==> src/rtl/dmem_port_arbiter.sv <==
// Single-port data SRAM arbiter: reads take the port immediately, writes are posted
// into a circular buffer and drained on idle cycles, with read forwarding from pending writes.
module dmem_port_arbiter #(
  parameter int ADDR_WIDTH = 16,
  parameter int DATA_WIDTH = 16,
  parameter int WB_DEPTH   = 4
) (
  input  logic                  clk,
  input  logic                  reset,
  input  logic                  rd_req,
  input  logic [ADDR_WIDTH-1:0] rd_addr,
  output logic                  rd_ready,
  output logic                  rd_valid,
  output logic [DATA_WIDTH-1:0] rd_data,
  input  logic                  wr_req,
  input  logic [ADDR_WIDTH-1:0] wr_addr,
  input  logic [DATA_WIDTH-1:0] wr_data,
  output logic                  wr_ready,
  output logic                  wb_empty,
  output logic [ADDR_WIDTH-1:0] sram_addr,
  output logic [DATA_WIDTH-1:0] sram_wdata,
  input  logic [DATA_WIDTH-1:0] sram_rdata,
  output logic                  we_n
);

  localparam int PW = $clog2(WB_DEPTH);
  localparam logic [PW:0] FULL_CNT = (PW+1)'(WB_DEPTH);

  typedef enum logic [1:0] {
    ST_IDLE  = 2'd0,
    ST_READ  = 2'd1,
    ST_DRAIN = 2'd2
  } port_state_e;

  port_state_e           state_r;
  port_state_e           state_next_s;

  logic [PW:0]           count_r;
  logic [PW:0]           count_next_s;
  logic [PW-1:0]         head_r;
  logic [PW-1:0]         tail_r;
  logic [ADDR_WIDTH-1:0] wb_addr_r [WB_DEPTH];
  logic [DATA_WIDTH-1:0] wb_data_r [WB_DEPTH];

  logic                  full_s;
  logic                  push_s;
  logic                  read_s;
  logic                  drain_s;

  logic [PW-1:0]         scan_idx_s;
  logic                  buf_hit_s;
  logic [DATA_WIDTH-1:0] buf_data_s;
  logic                  fwd_hit_s;
  logic [DATA_WIDTH-1:0] fwd_data_s;
  logic                  fwd_hit_r;
  logic [DATA_WIDTH-1:0] fwd_data_r;

  logic                  rd_valid_r;
  logic [DATA_WIDTH-1:0] rd_data_r;
  logic [ADDR_WIDTH-1:0] sram_addr_r;
  logic [DATA_WIDTH-1:0] sram_wdata_r;
  logic                  we_n_r;

  // Full blocks both requesters, so a full buffer always yields a drain cycle.
  assign full_s  = (count_r == FULL_CNT);
  assign push_s  = wr_req && !full_s;
  assign read_s  = rd_req && !full_s;
  assign drain_s = !read_s && (count_r != '0);

  assign rd_ready   = !full_s;
  assign wr_ready   = !full_s;
  assign wb_empty   = (count_r == '0) && we_n_r;
  assign rd_valid   = rd_valid_r;
  assign rd_data    = rd_data_r;
  assign sram_addr  = sram_addr_r;
  assign sram_wdata = sram_wdata_r;
  assign we_n       = we_n_r;

  // Port owner for the coming cycle.
  always_comb begin
    state_next_s = ST_IDLE;
    if (read_s) begin
      state_next_s = ST_READ;
    end else if (drain_s) begin
      state_next_s = ST_DRAIN;
    end else begin
      state_next_s = ST_IDLE;
    end
  end

  // Buffer occupancy after this edge; a simultaneous push and pop leaves it unchanged.
  always_comb begin
    count_next_s = count_r;
    case ({push_s, drain_s})
      2'b10:   count_next_s = count_r + (PW+1)'(1);
      2'b01:   count_next_s = count_r - (PW+1)'(1);
      default: count_next_s = count_r;
    endcase
  end

  // Scan oldest to youngest so the youngest matching entry wins.
  always_comb begin
    buf_hit_s  = 1'b0;
    buf_data_s = '0;
    scan_idx_s = head_r;
    for (int k = 0; k < WB_DEPTH; k++) begin
      scan_idx_s = head_r + PW'(k);
      if (((PW+1)'(k) < count_r) && (wb_addr_r[scan_idx_s] == rd_addr)) begin
        buf_hit_s  = 1'b1;
        buf_data_s = wb_data_r[scan_idx_s];
      end else begin
        buf_hit_s  = buf_hit_s;
        buf_data_s = buf_data_s;
      end
    end
  end

  // A same-cycle write is older in program order than the read, so it beats the buffer.
  always_comb begin
    fwd_hit_s  = 1'b0;
    fwd_data_s = '0;
    if (push_s && (wr_addr == rd_addr)) begin
      fwd_hit_s  = 1'b1;
      fwd_data_s = wr_data;
    end else if (buf_hit_s) begin
      fwd_hit_s  = 1'b1;
      fwd_data_s = buf_data_s;
    end else begin
      fwd_hit_s  = 1'b0;
      fwd_data_s = '0;
    end
  end

  // Owner state register.
  always_ff @(posedge clk) begin
    if (reset) begin
      state_r <= ST_IDLE;
    end else begin
      state_r <= state_next_s;
    end
  end

  // Buffer pointers and occupancy.
  always_ff @(posedge clk) begin
    if (reset) begin
      count_r <= '0;
      head_r  <= '0;
      tail_r  <= '0;
    end else begin
      count_r <= count_next_s;
      if (push_s) begin
        tail_r <= tail_r + PW'(1);
      end
      if (drain_s) begin
        head_r <= head_r + PW'(1);
      end
    end
  end

  // Buffer storage.
  always_ff @(posedge clk) begin
    if (reset) begin
      for (int i = 0; i < WB_DEPTH; i++) begin
        wb_addr_r[i] <= '0;
        wb_data_r[i] <= '0;
      end
    end else if (push_s) begin
      wb_addr_r[tail_r] <= wr_addr;
      wb_data_r[tail_r] <= wr_data;
    end
  end

  // SRAM port drive; address and write data hold on idle cycles.
  always_ff @(posedge clk) begin
    if (reset) begin
      sram_addr_r  <= '0;
      sram_wdata_r <= '0;
      we_n_r       <= 1'b1;
    end else begin
      case (state_next_s)
        ST_READ: begin
          sram_addr_r <= rd_addr;
          we_n_r      <= 1'b1;
        end
        ST_DRAIN: begin
          sram_addr_r  <= wb_addr_r[head_r];
          sram_wdata_r <= wb_data_r[head_r];
          we_n_r       <= 1'b0;
        end
        default: begin
          we_n_r <= 1'b1;
        end
      endcase
    end
  end

  // Forwarding decision is frozen at acceptance, then merged with SRAM data one cycle later.
  always_ff @(posedge clk) begin
    if (reset) begin
      fwd_hit_r  <= 1'b0;
      fwd_data_r <= '0;
      rd_valid_r <= 1'b0;
      rd_data_r  <= '0;
    end else begin
      if (read_s) begin
        fwd_hit_r  <= fwd_hit_s;
        fwd_data_r <= fwd_data_s;
      end
      rd_valid_r <= (state_r == ST_READ);
      if (state_r == ST_READ) begin
        rd_data_r <= fwd_hit_r ? fwd_data_r : sram_rdata;
      end
    end
  end

endmodule

==> config.mk <==
export PLATFORM = ihp-sg13g2
export DESIGN_NAME = dmem_port_arbiter
export DESIGN_NICKNAME = d
export VERILOG_FILES = /design/src/rtl/dmem_port_arbiter.sv
export SDC_FILE = /design/constraint.sdc
export NUM_CORES = 1
export LEC_CHECK = 0
export CORE_UTILIZATION = 40
export DETAILED_ROUTE_END_ITERATION = 8
export DONT_BUFFER_PORTS = 1
export PLACE_DENSITY = 0.55
export SLEW_MARGIN = 40
export SYNTH_ARGS = -nofsm -noshare
export SYNTH_HDL_FRONTEND = slang
export SYNTH_SLANG_ARGS = --single-unit
==> constraint.sdc <==
create_clock -name clk -period 3.25 [get_ports clk]
set_clock_uncertainty 0.1 [all_clocks]
set_input_delay 0.65 -clock clk [delete_from_list [all_inputs] [get_ports clk]]
set_output_delay 0.65 -clock clk [all_outputs]
set_load 0.02 [all_outputs]
### Word level (Yosys, flattened, before mapping)

Memory sizes are Yosys's and may differ from the RTL's. A register that Yosys moved wholly into a read port is not among the register bits.
Index checks and enable logic that the tools add are counted.

| cells by class | value |
|---|---|
| $add $sub $neg | 6 |
| order comparisons | 4 |
| equality and inequality tests | 11 |
| mux-type cells | 33 |
| reductions and logical operators | 17 |

Operators by type and width:

| cell | number |
|---|---|
| two-way mux 16 bit | 9 |
| equality test 16 bit | 5 |
| one-hot mux 16 bit (2 select lines) | 1 |
| OR reduction 16 bit | 2 |
| two-way mux 2 bit | 8 |
| two-way mux 1 bit | 14 |
| logical AND 1 bit | 9 |
| equality test 2 x 1 -> 1 bit, second input constant | 3 |
| < comparator 1 x 3 -> 1 bit, first input constant | 2 |
| < comparator 2 x 3 -> 1 bit, first input constant | 2 |
| one-hot mux 3 bit (2 select lines) | 1 |
| adder 2 x 1 -> 2 bit, second input constant | 2 |
| adder 2 bit, second input constant | 2 |
| equality test 2 bit, second input constant | 2 |
| nonzero test 2 bit | 2 |
| adder 3 x 1 -> 3 bit, second input constant | 1 |
| equality test 3 bit, second input constant | 1 |
| zero test 3 bit | 1 |
| nonzero test 3 bit | 1 |
| subtractor 3 x 1 -> 3 bit, second input constant | 1 |
| zero test 1 bit | 2 |

| word-level totals | value |
|---|---|
| bits in registers | 76 |
| bits in writable memories | 128 |
| bits of input ports | 68 |
| output and inout bits | 53 |
| memories kept | 2 |

Memories:

| memory | words | width | rd ports | clocked after Yosys merged registers in | wr ports | line | text |
|---|---|---|---|---|---|---|---|
| wb_addr_r | 4 | 16 | 4 | 1 | 4 | 42 | `logic [ADDR_WIDTH-1:0] wb_addr_r [WB_DEPTH];` |
| wb_data_r | 4 | 16 | 4 | 1 | 4 | 43 | `logic [DATA_WIDTH-1:0] wb_data_r [WB_DEPTH];` |

### Longest topological paths before layout

Gate-level depths: netlist of the first run.

| depth | value |
|---|---|
| depth after elaboration | 9 |
| gate-level depth with buffers | 13 |

### Worst setup path after synthesis of the first run

No wires, ideal clock.

| timing | value |
|---|---|
| path type | in2reg |
| start point | input port rd_addr[14] |
| end point | register fwd_data_r[10] |
| setup time | 122 ps |
| arrival time | 1,794 ps |
| path slack | 1,234 ps |
| cell stages on the path | 10 |
| buffers on the path | 3 |
| path through | buf_1 -> or2_1 -> a221oi_1 -> nand4_1 -> nor4_2 -> a21oi_2 -> buf_8 -> buf_16 -> a221oi_1 -> o21ai_1 |

| on the way | value |
|---|---|
| cells in the longest elaborated chain, start to end | 8 |

RTL lines:

| what | line | text |
|---|---|---|
| from (decl) | 11 | `input logic [ADDR_WIDTH-1:0] rd_addr,` |
| equality test 16 bit | 108 | `if (((PW+1)'(k) < count_r) && (wb_addr_r[scan_idx_s] == rd_addr)) begin` |
| logical AND 1 bit | 108 |  |
| two-way mux 16 bit or two-way mux 1 bit (tied branches) (4 in a row) | 108 |  |
| two-way mux 16 bit | 125 | `end else if (buf_hit_s) begin` |
| two-way mux 16 bit (*) | 122 | `if (push_s && (wr_addr == rd_addr)) begin` |
| to (signal assigned) | 207 | `fwd_data_r <= fwd_data_s;` |
| to (decl) | 56 | `logic [DATA_WIDTH-1:0] fwd_data_r;` |

Mark *: on every way between the ends. The rest lies on a longest branch, timed or not.
A chain may end at the register's enable or synchronous reset.

==> flow_metrics.env, run 1 <==
export IMPL_crit_family="simple AND/OR/NAND/NOR gates"
export IMPL_leakagePower_nw=2430
export IMPL_dr_wl_metal4_um=884
export IMPL_hold_buffers=0
export IMPL_postCtsSetupBuffers=0
export IMPL_r2r_cells=10
export IMPL_min_to="wb_addr_r[1][13]"
export IMPL_fin_crit_ps=2560
export IMPL_htreeDepth=2
export IMPL_drc=0
export IMPL_drv_fanout=0
export IMPL_critPathArrivalTime_ps=2630
export IMPL_clock_sinks=206
export IMPL_grt_antenna_before_repair=0
export IMPL_utilization_pct=42.5
export IMPL_worst_path_buf_inv=2
export IMPL_yosys_area_top_type="dfrbpq_1"
export IMPL_tap_cells=0
export IMPL_initialDrtViolationCount=505
export IMPL_synth_compound_area_share_pct=11.7
export IMPL_num_fill_cells=3902
export IMPL_max_stage_delay_ps=400
export IMPL_totalWireLength_um=56700
export IMPL_pin_count=121
export IMPL_yosys_top_cells_area="dfrbpq_1 39%, mux4_1 15%, nand2_1 5.3%, buf_1 4.8%, o21ai_1 4.5%"
export IMPL_worst_slack_ps=692
export IMPL_synthXorXnorAreaFrac_pct=4.58
export IMPL_cts_root_buf="buf_8"
export IMPL_cts_resized=0
export IMPL_synth_comb_area_leader="multiplexers"
export IMPL_avgSynthCellArea_um2=16.5
export IMPL_dieArea_mm2=0.0841
export IMPL_firstDrtPassIters=4
export IMPL_die_x_um=290
export IMPL_worstHoldStart="wb_addr_r[1][13]"
export IMPL_final_layout_size_suffix_gt1_share_pct=2.73
export IMPL_slew_limit_headroom_pct=79.4
export IMPL_nets=1751
export IMPL_syn_area_mm2=0.0260
export IMPL_metal4_usage_pct=0.0255
export IMPL_slowest_stage="dfrbpq_1"
export IMPL_ys_warn_count=1
export IMPL_hold_depth=2
export IMPL_worstPathCellList="buf_4, mux4_1, xnor2_1, nand2_1, nor4_1, nand4_1, a21oi_2, buf_1, a221oi_1, o21ai_1"
export IMPL_ir_worst_vdd_uv=6070
export IMPL_routed_wl_metal3_um=31800
export IMPL_crit_type="flip-flop to flip-flop"
export IMPL_fmax_ghz=0.391
export IMPL_grt_busiest_layer="Metal3"
export IMPL_worst_pin_slew_ps=517
export IMPL_start_util_pct=40.4
export IMPL_postSynthCellCount=1572
export IMPL_antennaDiodeCount=0
export IMPL_muxShareOfSynthArea_pct=17.3
export IMPL_hold_path_class="flip-flop to flip-flop"
export IMPL_clk_pin_slew_worst_paths_ps=30
export IMPL_startpoint_type="flip-flop"
export IMPL_cap_violations=0
export IMPL_cts_buffer_depth=3
export IMPL_cts_made_buffers=31
export IMPL_metal2_length_um=23900
export IMPL_area_growth_pct=5.24
export IMPL_powerDensity_mw_per_mm2=292
export IMPL_status="finished clean"
export IMPL_ys_types=36
export IMPL_rsz0062_at_grt="no"
export IMPL_ys_flop_type="dfrbpq_1"
export IMPL_hold_viol=0
export IMPL_seq_area_frac_synth_pct=38.8
export IMPL_synth_top_cell_area_share_pct=38.8
export IMPL_metal2_usage_pct=16.9
export IMPL_cp_max_fo=8
export IMPL_row_count=67
export IMPL_r2r_setup_slack_ps=690
export IMPL_ys_ff_latch=206
export IMPL_gp_routability_congestion=0.517
export IMPL_finalSetupViolations=0
export IMPL_grt_pass1_vias=11666
export IMPL_grt_max_degree=146
export IMPL_antenna_left=0
export IMPL_timing_setup_tns_ps=0
export IMPL_r2r_end="fwd_data_r[7]"
export IMPL_grtUsageTotal_pct=8.72
export IMPL_grt_pass1_wl_um=84900
export IMPL_dp_hpwl_um=45800
export IMPL_synth_simple_area_share_pct=16.5
export IMPL_portBuffers=0
export IMPL_min_period_over_period_pct=78.7
export IMPL_die_h_um=290
export IMPL_core_area_mm2=0.0644
export IMPL_via_per_inst=6.46
export IMPL_clock_latency_ps=320
export IMPL_metal3_usage_pct=17.7
export IMPL_avgRoutedWirePerCell_um=33.6
export IMPL_crit_path_end_kind="flip-flop"
export IMPL_vias=10886
export IMPL_final_max_slew_viol_count=0
export IMPL_required_ps=3320
export IMPL_cts_tree="done"
export IMPL_grt_overflow_total=0
export IMPL_place_ws_ps=710
[synthesized netlist by cell type (33+ instances only)]
library cell	n
mux4_1	99
buf_1	171
dfrbpq_1	206
inv_1	71
nand3_1	69
nor3_1	46
nand2_1	191
nor2_1	46
a22oi_1	36
buf_2	53
a21oi_1	102
o21ai_1	128
xnor2_1	49
xor2_1	33
mux2_1	40
nand2b_1	83
[layout by cell type (no fill, tap or decap), types with 28 or more instances in the layout]
| master | synthesis | routed |
|---|---|---|
| nor2_1 | 46 | 46 |
| nor3_1 | 46 | 46 |
| nand3_1 | 69 | 69 |
| nand2b_1 | 83 | 83 |
| xnor2_1 | 49 | 49 |
| mux4_1 | 99 | 99 |
| o21ai_1 | 128 | 128 |
| tiehi | 1 | 206 |
| dfrbpq_1 | 206 | 206 |
| nand2_1 | 191 | 191 |
| buf_1 | 171 | 123 |
| xor2_1 | 33 | 33 |
| inv_1 | 71 | 71 |
| a22oi_1 | 36 | 36 |
| mux2_1 | 40 | 40 |
| buf_16 | 5 | 28 |
| a21oi_1 | 102 | 102 |
[worst max-delay path by stage]
stage                      startpoint        endpoint  slack, ps  cells past startpoint
final                       flip-flop   fwd_data_r[7]        690                     10
after global routing        flip-flop  fwd_data_r[12]        470                     10
after CTS                   flip-flop  fwd_data_r[13]        690                     10
after detailed placement    flip-flop  fwd_data_r[13]        710                     10
after global placement      head_r[1]   fwd_data_r[5]        730                     10
after floorplan           rd_addr[14]  fwd_data_r[10]       1230                     10
[metrics by stage]
step	cells	cell area [um^2]	total power, mW	hold WS, ps
floorplan	1777	27500	5.76	193
global placement	1650	26000	5.86	217
detailed placement	1650	26000	5.87	219
CTS	1684	27400	7.99	227
global route	1684	27400	8.23	253
finish	1684	27400	7.98	225
[cell type report]
| cell class | instances | area, um^2 | share of cell area [%] |
|---|---|---|---|
| Multi-Input combinational cell | 1036 | 13000 | 47.6 |
| Sequential cell | 206 | 10100 | 36.9 |
| Tie cell | 206 | 1500 | 5.46 |
| Clock buffer | 33 | 1390 | 5.07 |
| Timing Repair Buffer | 130 | 962 | 3.51 |
| Inverter | 72 | 394 | 1.44 |
| Clock inverter | 1 | 7.26 | 0.0265 |
[layer usage]
layer | up-vias | share of wire (%)
Metal1 | 5652 | -
Metal2 | 5082 | 42
Metal3 | 148 | 56
Metal4 | 4 | 1.6
Metal5 | - | 0.14
[cells by family (layout without fill, tap and decap cells)]
family                 Yosys count  after routing
AO/OA/AOI/OAI                  308            308
XOR/XNOR                        82             82
buffers and inverters          329            236
flip-flops                     206            206
multiplexers                   139            139
other                            1            206
AND/OR/NAND/NOR                507            507
[report_power, final]
part           switching [mW]  internal (mW)
clock network           0.766           1.36
registers               0.184           3.67
logic                   0.759           1.24
[worst reg2reg max path: stages, from the launching register on]
cell	delay, ps
dfrbpq_1	400
buf_4	270
mux4_1	300
xnor2_1	140
nand2_1	90
nor4_1	230
nand4_1	250
a21oi_2	200
buf_1	220
a221oi_1	130
o21ai_1	100
[flip-flops by register name, summed over array words and instances (netlist names), named ones only]
name,cells
wb_addr_r,64
wb_data_r,64
fwd_data_r,16
rd_data,16
sram_addr,16
sram_wdata,16
count_r,3
head_r,2
state_r,2
tail_r,2
fwd_hit_r,1
rd_valid,1
we_n,1
Note: power is estimated with default switching activity, not from simulation.
==> run 2: changes to the inputs <==
--- a/config.mk
+++ b/config.mk
@@ -8,7 +8,7 @@
 export CORE_UTILIZATION = 40
 export DETAILED_ROUTE_END_ITERATION = 8
 export DONT_BUFFER_PORTS = 1
-export PLACE_DENSITY = 0.55
+export PLACE_DENSITY = 0.57
 export SLEW_MARGIN = 40
 export SYNTH_ARGS = -nofsm -noshare
 export SYNTH_HDL_FRONTEND = slang
==> constraint.sdc (replaced) <==
create_clock -name clk -period 2.2 [get_ports clk]
set_clock_uncertainty 0.1 [all_clocks]
set_input_delay 0.44 -clock clk [delete_from_list [all_inputs] [get_ports clk]]
set_output_delay 0.44 -clock clk [all_outputs]
set_load 0.02 [all_outputs]
==> run 2 against run 1 <==
Net effect:
- power increased by 49%
- non-clock buffer count increased by 43
- fmax increased by 25%
- worst setup slack got worse by 540 ps
- core utilization increased by 0.83 points
- highest routed layer unchanged
- worst hold slack got worse by 130 ps
- combinational power increased by 55%
==> flow_metrics.env, run 2 (synthesis gave the netlist of run 1 again) <==
export IMPL_nets=1794
export IMPL_die_x_um=290
export IMPL_final_layout_size_suffix_gt1_share_pct=4.69
export IMPL_worst_pin_slew_ps=462
export IMPL_portBuffers=0
export IMPL_grt_max_degree=146
export IMPL_crit_type="flip-flop to flip-flop"
export IMPL_firstDrtPassIters=6
export IMPL_final_max_slew_viol_count=0
export IMPL_hold_viol=0
export IMPL_cap_violations=0
export IMPL_drv_fanout=0
export IMPL_vias=10891
export IMPL_grt_pass1_wl_um=85000
export IMPL_clock_latency_ps=310
export IMPL_antenna_left=0
export IMPL_fmax_ghz=0.490
export IMPL_worst_slack_ps=157
export IMPL_rsz0062_at_grt="no"
export IMPL_cts_root_buf="buf_8"
export IMPL_cts_made_buffers=31
export IMPL_clk_pin_slew_worst_paths_ps=30
export IMPL_slew_limit_headroom_pct=81.6
export IMPL_status="finished clean"
export IMPL_pin_count=121
export IMPL_dieArea_mm2=0.0841
export IMPL_hold_path_class="input pin to flip-flop"
export IMPL_totalWireLength_um=57000
export IMPL_required_ps=2270
export IMPL_grt_overflow_total=0
export IMPL_crit_path_end_kind="flip-flop"
export IMPL_via_per_inst=6.31
export IMPL_startpoint_type="flip-flop"
export IMPL_p_int_mw=9.35
export IMPL_r2r_cells=11
export IMPL_clock_sinks=206
export IMPL_place_ws_ps=7.80
export IMPL_cp_max_fo=8
export IMPL_multi_input_area_mm2=0.0130
export IMPL_critPathArrivalTime_ps=2110
export IMPL_die_h_um=290
export IMPL_hold_depth=1
export IMPL_leakagePower_nw=2410
export IMPL_reg_top3="wb_addr_r x64, wb_data_r x64"
export IMPL_initialDrtViolationCount=556
export IMPL_min_period_over_period_pct=92.9
export IMPL_cts_buffer_depth=3
export IMPL_regArea_mm2=0.0101
export IMPL_r2r_end="fwd_data_r[8]"
export IMPL_area_growth_pct=7.29
export IMPL_drc=0
export IMPL_grt_antenna_before_repair=0
export IMPL_num_fill_cells=3879
export IMPL_antennaDiodeCount=0
export IMPL_fin_crit_ps=2040
export IMPL_utilization_pct=43.3
export IMPL_routed_wl_metal3_um=31400
export IMPL_combPwrFrac_pct=26.1
export IMPL_p_sw_mw=2.55
export IMPL_switching_share_pct=21.4
export IMPL_finalSetupViolations=0
export IMPL_whs_ps=96.0
export IMPL_grtUsageTotal_pct=8.75
export IMPL_dr_wl_metal4_um=694
export IMPL_timing_setup_tns_ps=0
export IMPL_r2r_setup_slack_ps=160
export IMPL_powerDensity_mw_per_mm2=427
export IMPL_p_clk_share_pct=26.3
export IMPL_final_cell_mix="206 x tiehi, 203 x dfrbpq_1, 191 x nand2_1"
export IMPL_metal2_length_um=24800
export IMPL_ir_worst_vdd_uv=7240
export IMPL_power_frac_seq_pct=47.7
export IMPL_worstHoldStart="reset"
export IMPL_start_util_pct=40.4
export IMPL_layout_commonest_cell="tiehi"
export IMPL_avgRoutedWirePerCell_um=33.0
export IMPL_htreeDepth=2
export IMPL_gp_routability_congestion=0.518
export IMPL_tap_cells=0
export IMPL_min_to="wb_addr_r[2][10]"
export IMPL_row_count=67
export IMPL_dp_hpwl_um=46000
export IMPL_cts_tree="done"
export IMPL_core_area_mm2=0.0644
export IMPL_grt_pass1_vias=11375
## run 2: changes by cell type in the layout (fill, tap and decap cells not counted), sizes merged
cell / change
buf: +43
## run 2: critical path, cell delays in order, from the launching register on
cell      delay [ps]
dfrbpq_1         200
buf_2            150
mux4_1           320
xnor2_1          110
nand3_1          120
nor4_2           160
nand4_1          150
buf_2            110
a21oi_2          130
buf_4            160
a221oi_1          90
o21ai_1          100
## run 2: stage by stage
step                total power, mW  cell area [um^2]  std cells
floorplan                      8.51             27500       1777
global route                   12.3             27900       1727
CTS                            11.9             27900       1726
finish                         11.9             27900       1727
global placement               8.77             26500       1692
detailed placement             8.80             26500       1692
## run 2: layer usage
| metal | vias up | track usage, % | part of all wire (%) |
|---|---|---|---|
| Metal2 | 5005 | 17.4 | 44 |
| Metal3 | 132 | 17.4 | 55 |
| Metal5 | - | 0 | 0.082 |
| Metal1 | 5744 | - | - |
| Metal4 | 10 | 0.0204 | 1.2 |
## run 2: area by class of cell
cell class              instances  area share, %
multi-input cells            1036           46.7
flip-flops and latches        206           36.2
tie cells                     206           5.36
repair buffers                173           5.29
clock buffers                  33           4.98
inverters                      72           1.41
clock inverters                 1         0.0260
## run 2: worst max-delay path by stage
stage                      to         from
2_1_floorplan  fwd_data_r[10]  rd_addr[14]
3_3_place_gp    fwd_data_r[5]    flip-flop
3_5_place_dp    fwd_data_r[8]    flip-flop
4_1_cts         fwd_data_r[8]    flip-flop
5_1_grt         fwd_data_r[8]    flip-flop
6_report        fwd_data_r[8]    flip-flop
## run 2: timing repair
item	CTS	global route
pin swaps	1	1
gates cloned	0	0
resized for setup	0	8
hold buffers	0	0
setup buffers	0	1
endpoints found under the setup margin	6	16
## run 2: power by group through the flow
stage	logic (mW)	clock network, mW	registers [mW]
after floorplan	2.92	0	5.58
after global placement	3.06	0	5.71
after detailed placement	3.08	0	5.72
after CTS	3.09	3.16	5.68
after global routing	3.29	3.30	5.70
final	3.11	3.13	5.67
==> run 3: changes to the inputs <==
==> constraint.sdc (replaced) <==
create_clock -name clk -period 2.2 [get_ports clk]
set_clock_uncertainty 0.1 [all_clocks]
set_input_delay 0.22 -clock clk [delete_from_list [all_inputs] [get_ports clk]]
set_output_delay 0.22 -clock clk [all_outputs]
set_load 0.02 [all_outputs]
==> run 3 against run 2 <==
Net effect:
- the flow now finishes with violations (negative hold slack)
- die area stayed put
- non-clock buffer count is 95 higher
- first-iteration DRC count is 2.0% lower
- register-to-register slack worse by 90 ps
- fmax is 4.2% lower
- largest power group unchanged
- largest cell class unchanged
- critical endpoint is now sram_addr[0]
==> flow_metrics.env, run 3 (synthesis gave the netlist of run 1 again) <==
export IMPL_ir_worst_vdd_uv=7420
export IMPL_firstDrtPassIters=5
export IMPL_die_h_um=290
export IMPL_fmax_ghz=0.469
export IMPL_portBuffers=0
export IMPL_startpoint_type="flip-flop"
export IMPL_tap_cells=0
export IMPL_cts_buffer_depth=3
export IMPL_slowest_stage="mux4_1"
export IMPL_slew_limit_headroom_pct=83.7
export IMPL_min_to="state_r[0]"
export IMPL_r2r_end="sram_addr[0]"
export IMPL_grt_pass1_vias=11925
export IMPL_grtUsageTotal_pct=9.28
export IMPL_final_layout_size_suffix_gt1_share_pct=5.05
export IMPL_cap_violations=0
export IMPL_required_ps=2290
export IMPL_pin_count=121
export IMPL_cts_root_buf="buf_8"
export IMPL_layout_commonest_cell="tiehi"
export IMPL_worstHoldStart="reset"
export IMPL_worstPathCellList="buf_8, buf_16, mux4_1, buf_1, buf_1, buf_1, buf_1, buf_1, buf_1, buf_1, buf_1, buf_1, buf_1, buf_1, buf_1, buf_1, buf_1, nand2_1, a21oi_1, a21oi_1, nor2_1"
export IMPL_grt_pass1_wl_um=89300
export IMPL_start_util_pct=40.4
export IMPL_powerDensity_mw_per_mm2=413
export IMPL_antenna_left=0
export IMPL_avgRoutedWirePerCell_um=33.5
export IMPL_cts_made_buffers=31
export IMPL_stdcell_count=1828
export IMPL_grt_overflow_total=0
export IMPL_grt_antenna_before_repair=0
export IMPL_via_per_inst=6.20
export IMPL_final_max_slew_viol_count=0
export IMPL_nets=1889
export IMPL_drc=0
export IMPL_htreeDepth=2
export IMPL_min_period_over_period_pct=97.0
export IMPL_timing_setup_tns_ps=0
export IMPL_initialDrtViolationCount=545
export IMPL_status="finished with violations"
export IMPL_critPathArrivalTime_ps=2230
export IMPL_reg_top3="wb_addr_r x64, wb_data_r x64"
export IMPL_core_area_mm2=0.0644
export IMPL_hold_viol=11
export IMPL_critPathMostFrequentCell="buf_1"
export IMPL_clk_pin_slew_worst_paths_ps=30
export IMPL_hold_depth=1
export IMPL_dp_hpwl_um=45700
export IMPL_clock_sinks=206
export IMPL_fin_crit_ps=2130
export IMPL_gp_routability_congestion=0.517
export IMPL_vias=11336
export IMPL_die_x_um=290
export IMPL_grt_max_degree=81
export IMPL_worst_pin_slew_ps=410
export IMPL_drv_fanout=0
export IMPL_regArea_mm2=0.0101
export IMPL_num_fill_cells=3798
export IMPL_crit_path_end_kind="flip-flop"
export IMPL_utilization_pct=45.5
export IMPL_hold_path_class="input pin to flip-flop"
export IMPL_crit_type="flip-flop to flip-flop"
export IMPL_leakagePower_nw=2350
export IMPL_final_cell_mix="206 x tiehi, 203 x dfrbpq_1, 191 x nand2_1"
export IMPL_finalSetupViolations=0
export IMPL_cts_tree="done"
export IMPL_violations="negative hold slack"
export IMPL_power_mw=12.1
export IMPL_clock_latency_ps=320
export IMPL_place_inst=1691
export IMPL_r2r_cells=21
export IMPL_whs_ps=-33.9
export IMPL_totalWireLength_um=61200
export IMPL_area_growth_pct=12.9
export IMPL_max_stage_delay_ps=300
export IMPL_r2r_setup_slack_ps=70
export IMPL_cp_max_fo=8
export IMPL_multi_input_area_mm2=0.0131
export IMPL_row_count=67
export IMPL_dieArea_mm2=0.0841
-- run 3: cell types whose count changed in the layout (fill, tap and decap cells not counted), sizes merged --
cell	previous run	this run
dlygate4sd3	0	69
buf	206	232
antennanp	0	6
-- run 3: what timing repair did --
| item | in CTS | in global routing |
|---|---|---|
| endpoints found under the hold margin | 180 | 0 |
| endpoints found under the setup margin | 1 | 17 |
| gates cloned | 0 | 0 |
| pin swaps | 0 | 5 |
| hold buffers | 69 | 0 |
| resized for setup | 1 | 15 |
| setup buffers | 0 | 20 |
-- run 3: layout make-up --
| type | count | area share, % |
|---|---|---|
| multi-input combinational | 1036 | 44.5 |
| sequential | 206 | 34.4 |
| timing repair buffer | 268 | 9.81 |
| tie | 206 | 5.09 |
| clock buffer | 33 | 4.73 |
| inverter | 72 | 1.34 |
| antenna | 6 | 0.111 |
| clock inverter | 1 | 0.0247 |
-- run 3: metal layers --
metal | track usage (%) | part of all wire (%) | routed length, um | up-vias
Metal5 | 0.126 | 0.37 | 229 | -
Metal4 | 0.0612 | 1.8 | 1100 | 5
Metal3 | 18.9 | 56 | 34500 | 175
Metal2 | 17.6 | 41 | 25400 | 5210
Metal1 | - | - | - | 5946
-- run 3: power breakdown --
part	internal, mW	switching (mW)	total [mW]
Clock	2.01	1.13	3.14
Sequential	5.42	0.256	5.68
Combinational	2.03	1.26	3.29
Total	9.45	2.65	12.1
-- run 3: stage by stage --
stage	worst slack (ps)	area [um^2]
detailed placement	23.5	26500
finish	66.5	29300
global placement	-2.86	26500
global route	-75.3	29300
floorplan	466	27500
CTS	3.93	29000
-- run 3: worst max-delay path by stage --
stage | start | end | slack [ps] | cells past startpoint
6_report | flip-flop | sram_addr[0] | 70 | 21
2_1_floorplan | head_r[0] | fwd_data_r[10] | 470 | 11
5_1_grt | flip-flop | sram_addr[0] | -80 | 21
3_5_place_dp | flip-flop | fwd_data_r[7] | 20 | 8
3_3_place_gp | head_r[0] | fwd_data_r[13] | -3 | 14
4_1_cts | flip-flop | fwd_data_r[7] | 4 | 8
-- run 3: critical path, delay by kind of cell, from the launching register on --
| kind | cells | cell delay (ps) |
|---|---|---|
| muxes | 1 | 300 |
| AOI/OAI and AO/OA | 2 | 150 |
| DFF | 1 | 200 |
| buffers and inverters | 16 | 1180 |
| and+or+nand+nor | 2 | 80 |
